### config.mk
export PLATFORM = asap7
export DESIGN_NAME = dlatch_bank
export DESIGN_NICKNAME = d
export VERILOG_FILES = /design/src/rtl/dlatch_pkg.sv /design/src/rtl/dlatch_chan.sv /design/src/rtl/dlatch_bank.sv
export SDC_FILE = /design/constraint.sdc
export NUM_CORES = 1
export LEC_CHECK = 0
export ABC_AREA = 1
export BUFFER_PORTS_ARGS = -buffer_cell BUFx4_ASAP7_75t_R
export CAP_MARGIN = 5
export CORE_MARGIN = 2.5
export CORE_UTILIZATION = 45
export CORNER = WC
export CTS_BUF_LIST = BUFx16f_ASAP7_75t_R
export CTS_CLUSTER_DIAMETER = 8
export DETAILED_ROUTE_END_ITERATION = 8
export HOLD_SLACK_MARGIN = 3.0
export PLACE_DENSITY_LB_ADDON = 0.05
export SLEW_MARGIN = 20
export SYNTH_ARGS = -nofsm -noshare
export SYNTH_HDL_FRONTEND = slang
export SYNTH_SLANG_ARGS = --single-unit
export TNS_END_PERCENT = 5
### constraint.sdc
# times in ps, capacitances in fF
create_clock -name CLK -period 215 [get_ports CLK]
set_input_delay 21.5 -clock CLK [delete_from_list [all_inputs] [get_ports CLK]]
set_output_delay 21.5 -clock CLK [all_outputs]
set_load 5 [all_outputs]
### src/rtl/dlatch_pkg.sv
`default_nettype none
// ============================================================================
//  Module      : dlatch_pkg
//  Description : Shared definitions for the dlatch_bank latch array:
//                capture-mode encodings and a width helper for the
//                decay age counter.
//  Revision    : 1.0  initial release
// ============================================================================
package dlatch_pkg;

    // Capture mode encodings for the MODE parameter
    localparam int DL_TRANSPARENT = 0;   // q follows d while en=1
    localparam int DL_REGISTERED  = 1;   // q updates only at the rising edge

    // Ceiling of log2(value); clog2(1) = 0, clog2(4) = 2, clog2(5) = 3.
    // Written as a bounded loop so it elaborates as a constant function.
    function automatic int clog2(input int value);
        int result;
        result = 0;
        for (int i = 0; i < 31; i++) begin
            if ((1 << i) < value) begin
                result = i + 1;
            end
        end
        return result;
    endfunction

endpackage : dlatch_pkg
`default_nettype wire

### src/rtl/dlatch_chan.sv
`default_nettype none
// ============================================================================
//  Module      : dlatch_chan
//  Description : One latch channel of dlatch_bank. Holds a WIDTH-bit value
//                captured on the rising clock edge, presents it either
//                transparently (d bypasses the store while en=1) or
//                registered, and optionally models dynamic-node decay by
//                forcing DECAY_VALUE after DECAY_CYCLES edges without a
//                write.
//  Revision    : 1.0  initial release
// ============================================================================
module dlatch_chan
    import dlatch_pkg::*;
#(
    parameter int               WIDTH        = 8,
    parameter int               MODE         = DL_TRANSPARENT,
    parameter int               DECAY_CYCLES = 0,
    parameter logic [WIDTH-1:0] DECAY_VALUE  = '0,
    parameter logic [WIDTH-1:0] RESET_VALUE  = '0
) (
    input  logic             clk,
    input  logic             rst_n,
    input  logic             en,
    input  logic [WIDTH-1:0] d,
    output logic [WIDTH-1:0] q,
    output logic [WIDTH-1:0] nq,
    output logic             valid,
    output logic             decay_evt
);

    logic [WIDTH-1:0] store;
    logic             expire;   // this edge is the one where the value decays

    generate
        if (DECAY_CYCLES > 0) begin : g_decay
            localparam int               AGE_W    = clog2(DECAY_CYCLES + 1);
            localparam logic [AGE_W-1:0] AGE_MAX  = AGE_W'(DECAY_CYCLES);
            localparam logic [AGE_W-1:0] AGE_LAST = AGE_W'(DECAY_CYCLES - 1);

            logic [AGE_W-1:0] age;

            // Idle-edge counter: cleared by a write, saturates once decayed
            always_ff @(posedge clk or negedge rst_n) begin
                if (!rst_n) begin
                    age <= '0;
                end else if (en) begin
                    age <= '0;
                end else if (age != AGE_MAX) begin
                    age <= age + AGE_W'(1);
                end
            end

            // A write on the expiry edge wins, so expiry requires en=0
            assign expire = !en && (age == AGE_LAST);
        end else begin : g_no_decay
            assign expire = 1'b0;
        end
    endgenerate

    // Stored value, written-flag and the one-cycle decay pulse
    always_ff @(posedge clk or negedge rst_n) begin
        if (!rst_n) begin
            store     <= RESET_VALUE;
            valid     <= 1'b0;
            decay_evt <= 1'b0;
        end else begin
            decay_evt <= expire;
            if (en) begin
                store <= d;
                valid <= 1'b1;
            end else if (expire) begin
                store <= DECAY_VALUE;
                valid <= 1'b0;
            end
        end
    end

    generate
        if (MODE == DL_REGISTERED) begin : g_registered
            // No combinational path from d to q
            assign q = store;
        end else begin : g_transparent
            // Bypass is gated by reset so q shows RESET_VALUE during reset
            // even when a write is in progress. Between edges, dropping en
            // reverts q to the value captured at the last enabled edge.
            assign q = (en && rst_n) ? d : store;
        end
    endgenerate

    assign nq = ~q;

endmodule : dlatch_chan
`default_nettype wire

### src/rtl/dlatch_bank.sv
`default_nettype none
// ============================================================================
//  Module      : dlatch_bank
//  Description : CHANNELS independent WIDTH-bit clocked latches with true and
//                inverted outputs, selectable transparent/registered capture
//                and optional charge-decay modelling. Clocked replacement for
//                per-bit asynchronous NMOS static latches.
//                Note for users of MODE=0: if en falls between edges, q
//                reverts to the value captured at the last enabled edge,
//                not to the last value seen on d.
//  Revision    : 1.0  initial release
// ============================================================================
module dlatch_bank
    import dlatch_pkg::*;
#(
    parameter int               WIDTH        = 8,
    parameter int               CHANNELS     = 4,
    parameter int               MODE         = DL_TRANSPARENT,
    parameter int               DECAY_CYCLES = 0,
    parameter logic [WIDTH-1:0] DECAY_VALUE  = '0,
    parameter logic [WIDTH-1:0] RESET_VALUE  = '0
) (
    input  logic                      CLK,
    input  logic                      n_RES,
    input  logic [CHANNELS-1:0]       en,
    input  logic [CHANNELS*WIDTH-1:0] d,
    output logic [CHANNELS*WIDTH-1:0] q,
    output logic [CHANNELS*WIDTH-1:0] nq,
    output logic [CHANNELS-1:0]       valid,
    output logic [CHANNELS-1:0]       decay_evt
);

    // One fully independent channel per slice of the packed buses
    generate
        for (genvar k = 0; k < CHANNELS; k++) begin : g_chan
            dlatch_chan #(
                .WIDTH        (WIDTH),
                .MODE         (MODE),
                .DECAY_CYCLES (DECAY_CYCLES),
                .DECAY_VALUE  (DECAY_VALUE),
                .RESET_VALUE  (RESET_VALUE)
            ) u_chan (
                .clk       (CLK),
                .rst_n     (n_RES),
                .en        (en[k]),
                .d         (d[k*WIDTH +: WIDTH]),
                .q         (q[k*WIDTH +: WIDTH]),
                .nq        (nq[k*WIDTH +: WIDTH]),
                .valid     (valid[k]),
                .decay_evt (decay_evt[k])
            );
        end
    endgenerate

endmodule : dlatch_bank
`default_nettype wire

==> impl_metrics.env, run 1 <==
export IMPL_outcome="finished, violations left"
export IMPL_violations="negative setup slack"
export IMPL_crit_arrival_ps=268
export IMPL_drt_iter0_drc=75
export IMPL_power_switching_mw=0.223
export IMPL_vias=3215
export IMPL_rows=34
export IMPL_drive_gt1_share_pct=39.2
export IMPL_p_leak_nw=682
export IMPL_synth_compound_area_share_pct=24.8
export IMPL_startpoint_type="flip-flop"
export IMPL_synth_fa_ha_area_share_pct=0
export IMPL_ant_nets=0
export IMPL_drc_errors=0
export IMPL_wl_m4_um=154
export IMPL_hpwl_um=814
export IMPL_fin_util_pct=71.2
export IMPL_power_frac_clock_pct=30.7
export IMPL_place_congestion=0.540
export IMPL_place_area_um2=56.8
export IMPL_min_period_over_period_pct=135
export IMPL_io_pins=110
export IMPL_yosys_top_cells_area="DFFASRHQNx1 33%, AOI21x1 18%, NAND3x1 12%"
export IMPL_p_sw_share_pct=36.0
export IMPL_synth_top_cell_area_share_pct=33.0
export IMPL_yosysWarnings=1
export IMPL_fin_crit_ps=290
export IMPL_dieArea_um2=213
export IMPL_synth_flop_cell="DFFASRHQNx1"
export IMPL_synthArstFlopShare_pct=100
export IMPL_cts_tree="built"
export IMPL_power_density_mw_per_mm2=9950
export IMPL_path_class="reg -> out"
export IMPL_ys_seq_elements=36
export IMPL_start_util_pct=47.4
export IMPL_final_cell_area_um2=62.2
export IMPL_fin_nets=527
export IMPL_first_global_vias=3081
export IMPL_synth_avg_cell_area_um2=0.135
export IMPL_wl_m2_um=340
export IMPL_critPathMaxFanout=2
export IMPL_numPortBuffers=105
export IMPL_yosysMostFrequentCell="AOI21x1"
export IMPL_area_growth_pct=50.4
export IMPL_slew_viol_final=0
export IMPL_power_mw=0.618
export IMPL_crit_path_cell_trace="AOI21x1, INVx1, NAND2x1, BUFx6f"
export IMPL_rsz0062_at_grt="yes"
export IMPL_worstMarginPinSlew_ps=107
export IMPL_hold_class="in -> async"
export IMPL_cts_buffers=5
export IMPL_overflow=0
export IMPL_clk_latency_ps=54
export IMPL_endpoint_kind="primary output"
export IMPL_route_m3_wl_um=422
export IMPL_dp_cells=543
export IMPL_core_um2=87.2
export IMPL_drv_cap=0
export IMPL_insertedDiodeCount=0
export IMPL_dieHeight_um=14.6
export IMPL_drtPass1Iterations=3
export IMPL_grt_max_degree=27
export IMPL_setup_viol=68
export IMPL_die_x_um=14.6
export IMPL_synth_xor_area_share_pct=0
export IMPL_root_buffer="BUFx16f"
export IMPL_p_comb_share_pct=45.3
export IMPL_htreeDepth=2
export IMPL_fin_skew_ps=0
export IMPL_synthTopCellsByCount="64 x AOI21x1, 36 x DFFASRHQNx1, 36 x INVx1"
export IMPL_fill_cells=500
export IMPL_hold_viol=0
export IMPL_grt_usage_pct=5.73
export IMPL_ys_seq_area_share_pct=33.0
export IMPL_synthesis_instances=306
export IMPL_vias_per_cell=5.76
export IMPL_postLayoutSetupSlackWorst_ps=-74.9
export IMPL_drt_wl_total_um=984
export IMPL_fin_cells=558
export IMPL_seqPwrFrac_pct=24.0
export IMPL_cts_num_sinks=36
export IMPL_synth_comb_area_leader="simple AND/OR/NAND/NOR gates"
export IMPL_cp_slowest_cell="DFFASRHQNx1"
export IMPL_peakVddDrop_v=0.00418
export IMPL_cp_slowest_stage_delay_ps=100
export IMPL_synth_cell_types=17
export IMPL_max_freq_mhz=3450
export IMPL_worstPathRequired_ps=194
export IMPL_clk_pin_slew_worst_paths_ps=14
export IMPL_hold_ws_ps=7.33
export IMPL_cts_max_path_buffers=2
export IMPL_timing_slew_headroom_pct=66.5
export IMPL_syn_area_um2=41.3
export IMPL_grt_pass1_wl_um=1600
export IMPL_yosys_area_share_simple_pct=28.5
export IMPL_wire_per_inst_um=1.76
export IMPL_internal_power_mw=0.395
export IMPL_yosysTopAreaCell="DFFASRHQNx1"
-- worst max-delay path: cells and delay by family (launching register included) --
kind / cells / cell delay (ps)
flip-flops: 1 / 100
AND/OR/NAND/NOR: 1 / 22
AO/OA/AOI/OAI: 1 / 37
buffers and inverters: 2 / 54
-- final timing paths --
check                                           from                        end  slack (ps)  cells past startpoint
setup / recovery           g_chan[0].u_chan.store[2]                       q[2]         -75                      4
hold / removal                                 n_RES  g_chan[2].u_chan.store[3]           7                      2
setup reg to reg           g_chan[0].u_chan.store[7]  g_chan[0].u_chan.store[7]           1                      3
hold reg to reg               g_chan[0].u_chan.valid     g_chan[0].u_chan.valid         108                      2
max in group asynchronous                      n_RES  g_chan[3].u_chan.store[6]         133                      3
min in group CLK                               d[30]  g_chan[3].u_chan.store[6]          15                      2
-- placed cells by master, fill, tap and decap left out, drive strengths merged --
master and count:
BUF 175, AOI21 64, INV 39, DFFASRHQN 36, TIEHI 36, NAND3 32, NOR2 32, AO21 32
NAND2 32, AND2 4, OR2 4, TIELO 4
-- layer usage --
| metal | GRT usage [%] | up-vias | part of all wire (%) |
|---|---|---|---|
| M2 | 11.1 | 1685 | 35 |
| M7 | 0 | - | 0 |
| M4 | 4.75 | 60 | 16 |
| M1 | - | 1301 | - |
| M3 | 10.2 | 169 | 43 |
| M5 | 2.40 | 0 | 6.8 |
| M6 | 0 | 0 | 0 |
-- power by group through the flow --
stage	logic [mW]	registers [mW]	clock network, mW
2_1_floorplan	0.155	0.151	0
3_3_place_gp	0.249	0.150	0
3_5_place_dp	0.251	0.150	0
4_1_cts	0.282	0.148	0.193
5_1_grt	0.294	0.149	0.198
6_report	0.280	0.148	0.190
-- final cells by class --
class | instances | area [um^2] | share of cell area (%)
clock buffers | 5 | 1.60 | 2.58
clock inverters | 3 | 0.146 | 0.235
inverters | 36 | 1.66 | 2.67
multi-input cells | 200 | 22.0 | 35.5
flip-flops and latches | 36 | 13.6 | 22.0
well taps | 68 | 1.98 | 3.19
tie cells | 40 | 1.75 | 2.81
repair buffers | 170 | 19.3 | 31.1
-- stage by stage --
stage | setup slack (ps) | setup TNS, ps
2_1_floorplan | 0.199 | 0
3_3_place_gp | -39.5 | -2312
3_5_place_dp | -42.3 | -2431
4_1_cts | -82.3 | -3978
5_1_grt | -86.2 | -4554
6_report | -74.9 | -3826
-- flip-flops by register name, summed over array words and instances, names as in the netlist --
name,cells
g_chan.u_chan.store,32
g_chan.u_chan.valid,4
-- cells by family after synthesis --
family                 count (synthesis)
AOI/OAI and AO/OA                     96
buffers and inverters                 68
and+or+nand+nor                      104
other                                  2
DFF                                   36
-- what timing repair did --
action,CTS,global route
hold buffers,2,0
setup buffers,3,2
gates resized for setup,139,6
hold endpoints to repair,1,0
setup endpoints to repair,69,78
cloned,0,0
No activity file was read; power rests on OpenSTA's default activity.
==> run 2: changes to the inputs <==
--- a/config.mk
+++ b/config.mk
@@ -16,6 +16,7 @@
 export DETAILED_ROUTE_END_ITERATION = 8
 export HOLD_SLACK_MARGIN = 3.0
 export PLACE_DENSITY_LB_ADDON = 0.05
+export REMOVE_ABC_BUFFERS = 1
 export SLEW_MARGIN = 20
 export SYNTH_ARGS = -nofsm -noshare
 export SYNTH_HDL_FRONTEND = slang
==> constraint.sdc (replaced) <==
# times in ps, capacitances in fF
create_clock -name CLK -period 260 [get_ports CLK]
set_input_delay 26 -clock CLK [delete_from_list [all_inputs] [get_ports CLK]]
set_output_delay 26 -clock CLK [all_outputs]
set_load 5 [all_outputs]
==> run 2 against run 1 <==
The run still ends with negative setup slack unresolved. Cell count is 2.3% lower. Clock-buffer cell count stayed put. Critical path depth stayed put. Sequential power is 17% lower. Clock skew stayed put. Non-clock buffer count is 13 lower. Largest power group unchanged.
==> impl_metrics.env, run 2 (synthesis gave the netlist of run 1 again) <==
export IMPL_wire_per_inst_um=1.81
export IMPL_reg2reg_to="g_chan[0].u_chan.store[0]"
export IMPL_max_freq_mhz=3380
export IMPL_io_pins=110
export IMPL_p_leak_nw=656
export IMPL_worstPathRequired_ps=234
export IMPL_slew_viol_final=0
export IMPL_cp_slowest_stage_delay_ps=102
export IMPL_cts_hold_buf=0
export IMPL_reg_largest_list="g_chan.u_chan.store: 32 flops, g_chan.u_chan.valid: 4 flops"
export IMPL_rows=34
export IMPL_route_m3_wl_um=458
export IMPL_root_buffer="BUFx16f"
export IMPL_dieHeight_um=14.6
export IMPL_startpoint_type="flip-flop"
export IMPL_start_util_pct=47.4
export IMPL_clk_pin_slew_worst_paths_ps=15
export IMPL_layout_commonest_cell="BUFx6f"
export IMPL_fin_skew_ps=0
export IMPL_critPathMaxFanout=2
export IMPL_outcome="finished, violations left"
export IMPL_worstMarginPinSlew_ps=120
export IMPL_hold_viol=0
export IMPL_cp_slowest_cell="DFFASRHQNx1"
export IMPL_area_growth_pct=47.3
export IMPL_wl_m4_um=141
export IMPL_htreeDepth=2
export IMPL_fin_nets=514
export IMPL_regToRegSetupSlack_ps=22
export IMPL_dieArea_um2=213
export IMPL_grt_usage_pct=5.72
export IMPL_crit_path_cell_trace="AOI21x1, INVx1, NAND2x1, BUFx6f"
export IMPL_overflow=0
export IMPL_cts_buffers=5
export IMPL_cts_num_sinks=36
export IMPL_path_class="reg -> out"
export IMPL_min_period_over_period_pct=114
export IMPL_first_global_vias=3144
export IMPL_die_x_um=14.6
export IMPL_hpwl_um=805
export IMPL_rr_startpoint="g_chan[0].u_chan.store[0]"
export IMPL_drive_gt1_share_pct=37.1
export IMPL_vias=3208
export IMPL_violations="negative setup slack"
export IMPL_grt_max_degree=31
export IMPL_drc_errors=0
export IMPL_core_um2=87.2
export IMPL_fin_crit_ps=296
export IMPL_final_cell_area_um2=60.9
export IMPL_cts_tree="built"
export IMPL_fill_cells=480
export IMPL_place_congestion=0.528
export IMPL_mostFrequentLayoutCells="74 x BUFx6f, 64 x AOI21x1, 41 x BUFx2, 40 x BUFx4"
export IMPL_drtPass1Iterations=2
export IMPL_endpoint_kind="primary output"
export IMPL_cts_max_path_buffers=2
export IMPL_clk_latency_ps=55
export IMPL_power_mw=0.511
export IMPL_setup_viol=64
export IMPL_crit_arrival_ps=270
export IMPL_ant_nets=0
export IMPL_hold_class="in -> async"
export IMPL_peakVddDrop_v=0.00385
export IMPL_drt_iter0_drc=136
export IMPL_postLayoutSetupSlackWorst_ps=-35.6
export IMPL_drv_cap=0
export IMPL_drt_wl_total_um=989
export IMPL_vias_per_cell=5.89
export IMPL_top_register="g_chan.u_chan.store"
export IMPL_power_density_mw_per_mm2=8390
export IMPL_numPortBuffers=105
export IMPL_rsz0062_at_grt="yes"
export IMPL_timing_slew_headroom_pct=62.5
export IMPL_wl_m2_um=306
export IMPL_ff2ff_path_depth=4
export IMPL_grt_pass1_wl_um=1590
export IMPL_insertedDiodeCount=0
export IMPL_largest_reg_flops=32
export IMPL_place_area_um2=54.1
[run 2: cell types whose count changed in the layout (fill, tap and decap cells not counted), sizes merged]
cell | previous run | this run
BUF | 175 | 162
[run 2: routing by layer]
metal / up-vias / share of wire (%) / GRT usage [%]
M7: - / 0 / 0
M6: 0 / 0 / 0
M5: 0 / 8.5 / 2.83
M4: 72 / 14 / 4.49
M3: 165 / 46 / 10.9
M2: 1696 / 31 / 10.0
M1: 1275 / - / -
[run 2: where the power goes]
part	total, mW	leakage [nW]	internal (mW)	switching, mW
Sequential	0.123	88.4	0.115	0.00817
Combinational	0.229	530	0.104	0.124
Clock	0.159	37.5	0.106	0.0536
[run 2: worst max path at each step]
stage                                    from    end  slack (ps)  depth (start not counted)
floorplan           g_chan[0].u_chan.store[0]   q[0]          41                          3
global placement                        n_RES  q[21]          -3                          6
detailed placement                      n_RES  q[21]          -5                          6
CTS                 g_chan[3].u_chan.store[3]  q[27]         -40                          4
global route        g_chan[3].u_chan.store[3]  q[27]         -51                          4
finish              g_chan[3].u_chan.store[3]  q[27]         -36                          4
[run 2: layout make-up]
class | instances | area [um^2] | area share, %
multi-input cells | 200 | 22.0 | 36.2
well taps | 68 | 1.98 | 3.26
repair buffers | 157 | 18.1 | 29.7
clock inverters | 3 | 0.175 | 0.287
clock buffers | 5 | 1.60 | 2.63
inverters | 36 | 1.60 | 2.63
tie cells | 40 | 1.75 | 2.87
flip-flops and latches | 36 | 13.6 | 22.4
[run 2: worst max-delay path, delay by kind of cell (launching register included)]
family,cells,cell delay (ps)
simple gates,1,21
compound gates,1,37
buf+inv,2,53
flops,1,102
[run 2: per-stage QoR]
step / setup TNS [ps] / hold slack, ps / util [%] / cells / worst slack, ps
5_1_grt: -1997 / 14.2 / 69.8 / 545 / -50.7
6_report: -1344 / 13.5 / 69.8 / 545 / -35.6
2_1_floorplan: 0 / -2.25 / - / 312 / 40.7
3_3_place_gp: -22.0 / 71.3 / 62.0 / 508 / -2.78
4_1_cts: -1444 / 11.9 / 69.5 / 542 / -40.1
3_5_place_dp: -56.2 / 71.8 / 62.0 / 508 / -5.40
[run 2: repair_timing]
action                                  in CTS  in global routing
setup buffers                               26                  3
endpoints found under the setup margin      64                 64
cloned                                       0                  0
pin swaps                                    0                  1
gates resized for setup                    130                  0
==> run 3: changes to the inputs <==
==> constraint.sdc (replaced) <==
# times in ps, capacitances in fF
create_clock -name CLK -period 370 [get_ports CLK]
set_input_delay 37 -clock CLK [delete_from_list [all_inputs] [get_ports CLK]]
set_output_delay 37 -clock CLK [all_outputs]
set_load 5 [all_outputs]
==> run 3 against run 2 <==
The run now ends clean. Cell count is 7.9% lower. Largest cell class unchanged. Clock-buffer cell count stayed put. Wire length is 6.1% lower. Via count is 7.8% lower. Global-route usage is 0.42 points lower. Flip-flop and latch count stayed put. Sequential power is 29% lower. Die area stayed put. Combinational power is 42% lower. Clock power is 28% lower. Largest power group unchanged. Register-to-register slack better by 160 ps.
==> impl_metrics.env, run 3 (synthesis gave the netlist of run 1 again) <==
export IMPL_top_register="g_chan.u_chan.store"
export IMPL_critPathMaxFanout=25
export IMPL_fill_cells=510
export IMPL_io_pins=110
export IMPL_worstMarginPinSlew_ps=140
export IMPL_crit_arrival_ps=315
export IMPL_cts_buffers=5
export IMPL_fin_setup_tns_ps=0
export IMPL_cts_num_sinks=36
export IMPL_drive_gt1_share_pct=30.4
export IMPL_grt_max_degree=35
export IMPL_overflow=0
export IMPL_cp_slowest_stage_delay_ps=69
export IMPL_min_period_over_period_pct=95.2
export IMPL_cts_max_path_buffers=2
export IMPL_endpoint_kind="primary output"
export IMPL_post_cts_setup_buffer_count=0
export IMPL_hpwl_um=776
export IMPL_fin_crit_ps=352
export IMPL_wire_per_inst_um=1.85
export IMPL_drv_cap=0
export IMPL_fin_nets=471
export IMPL_die_x_um=14.6
export IMPL_max_freq_mhz=2840
export IMPL_drtPass1Iterations=3
export IMPL_path_class="in -> out"
export IMPL_fin_util_pct=62.5
export IMPL_hold_ws_ps=16.5
export IMPL_hold_viol=0
export IMPL_cp_slowest_cell="BUFx5"
export IMPL_vias_per_cell=5.89
export IMPL_setup_viol=0
export IMPL_power_density_mw_per_mm2=6130
export IMPL_crit_path_cell_trace="BUFx2, BUFx5, BUFx5, AND2x4, AOI21x1, BUFx4"
export IMPL_rows=34
export IMPL_drt_wl_total_um=929
export IMPL_dieArea_um2=213
export IMPL_startpoint_type="input port"
export IMPL_largest_reg_flops=32
export IMPL_insertedDiodeCount=0
export IMPL_layout_commonest_cell="BUFx4"
export IMPL_mostFrequentLayoutCells="104 x BUFx4, 64 x AOI21x1, 36 x INVx1, 36 x DFFASRHQNx1, 36 x TIEHIx1"
export IMPL_rsz0062_at_grt="no"
export IMPL_numPortBuffers=105
export IMPL_post_cts_resized=0
export IMPL_timing_slew_headroom_pct=56.2
export IMPL_core_um2=87.2
export IMPL_grt_pass1_wl_um=1460
export IMPL_outcome="completed"
export IMPL_clk_latency_ps=55
export IMPL_peakVddDrop_v=0.00278
export IMPL_htreeDepth=2
export IMPL_grt_usage_pct=5.30
export IMPL_hold_class="in -> async"
export IMPL_vias=2958
export IMPL_power_mw=0.334
export IMPL_area_growth_pct=32.0
export IMPL_ant_nets=0
export IMPL_dieHeight_um=14.6
export IMPL_cts_hold_buf=1
export IMPL_clk_pin_slew_worst_paths_ps=15
export IMPL_fin_skew_ps=0
export IMPL_p_leak_nw=527
export IMPL_worstPathRequired_ps=333
export IMPL_cts_tree="built"
export IMPL_drc_errors=0
export IMPL_slew_viol_final=0
export IMPL_ff2ff_path_depth=2
export IMPL_first_global_vias=2879
export IMPL_cpMostUsedCell="BUFx5"
export IMPL_place_congestion=0.536
export IMPL_drt_iter0_drc=65
export IMPL_start_util_pct=47.4
export IMPL_reg_largest_list="g_chan.u_chan.store: 32 flops, g_chan.u_chan.valid: 4 flops"
export IMPL_root_buffer="BUFx16f"
-- run 3: changes by cell type in the layout (fill, tap and decap cells not counted), moves of 2 or more --
cell,previous run,this run
INVx2,5,1
BUFx4,40,104
BUFx2,41,3
INVx1,34,36
BUFx5,1,3
BUFx6f,74,3
-- run 3: layer usage --
| layer | global-route usage (%) | share of wire (%) | wire length [um] |
|---|---|---|---|
| M7 | 0 | 0 | 0 |
| M6 | 0 | 0 | 0 |
| M5 | 1.87 | 6.9 | 64 |
| M4 | 4.28 | 14 | 126 |
| M3 | 10.5 | 48 | 444 |
| M2 | 9.35 | 32 | 294 |
-- run 3: path summary, 6_finish.rpt --
path / start / to / slack [ps]
worst max-delay path: n_RES / nq[4] / 18
worst min-delay path: n_RES / g_chan[0].u_chan.store[5] / 16
worst max register to register: g_chan[1].u_chan.store[0] / g_chan[1].u_chan.store[0] / 183
worst min register to register: g_chan[0].u_chan.valid / g_chan[0].u_chan.valid / 105
max in group asynchronous: n_RES / g_chan[2].u_chan.store[0] / 252
min in group CLK: d[24] / g_chan[3].u_chan.store[0] / 29
-- run 3: cell type report --
cell class | count | area (um^2) | area share (%)
Multi-Input combinational cell | 200 | 22.0 | 40.4
Sequential cell | 36 | 13.6 | 25.0
Timing Repair Buffer | 114 | 11.7 | 21.5
Tap cell | 68 | 1.98 | 3.64
Tie cell | 40 | 1.75 | 3.21
Clock buffer | 5 | 1.60 | 2.94
Inverter | 36 | 1.57 | 2.89
Clock inverter | 3 | 0.219 | 0.401
-- run 3: metrics by stage --
stage | worst slack (ps) | cell area (um^2) | cells
2_1_floorplan | 140 | 39.0 | 312
3_3_place_gp | 46.4 | 52.6 | 493
3_5_place_dp | 43.1 | 52.6 | 493
4_1_cts | 18.8 | 54.5 | 502
5_1_grt | 5.31 | 54.5 | 502
6_report | 17.8 | 54.5 | 502
-- run 3: critical path: cells and delay by family --
family          cells  cell delay (ps)
simple gates        1               48
buf+inv             4              197
compound gates      1               21
-- run 3: power breakdown --
part / switching, mW / internal (mW) / total, mW
logic: 0.0788 / 0.0534 / 0.133
clock network: 0.0390 / 0.0753 / 0.114
registers: 0.00685 / 0.0805 / 0.0875
total: 0.125 / 0.209 / 0.334
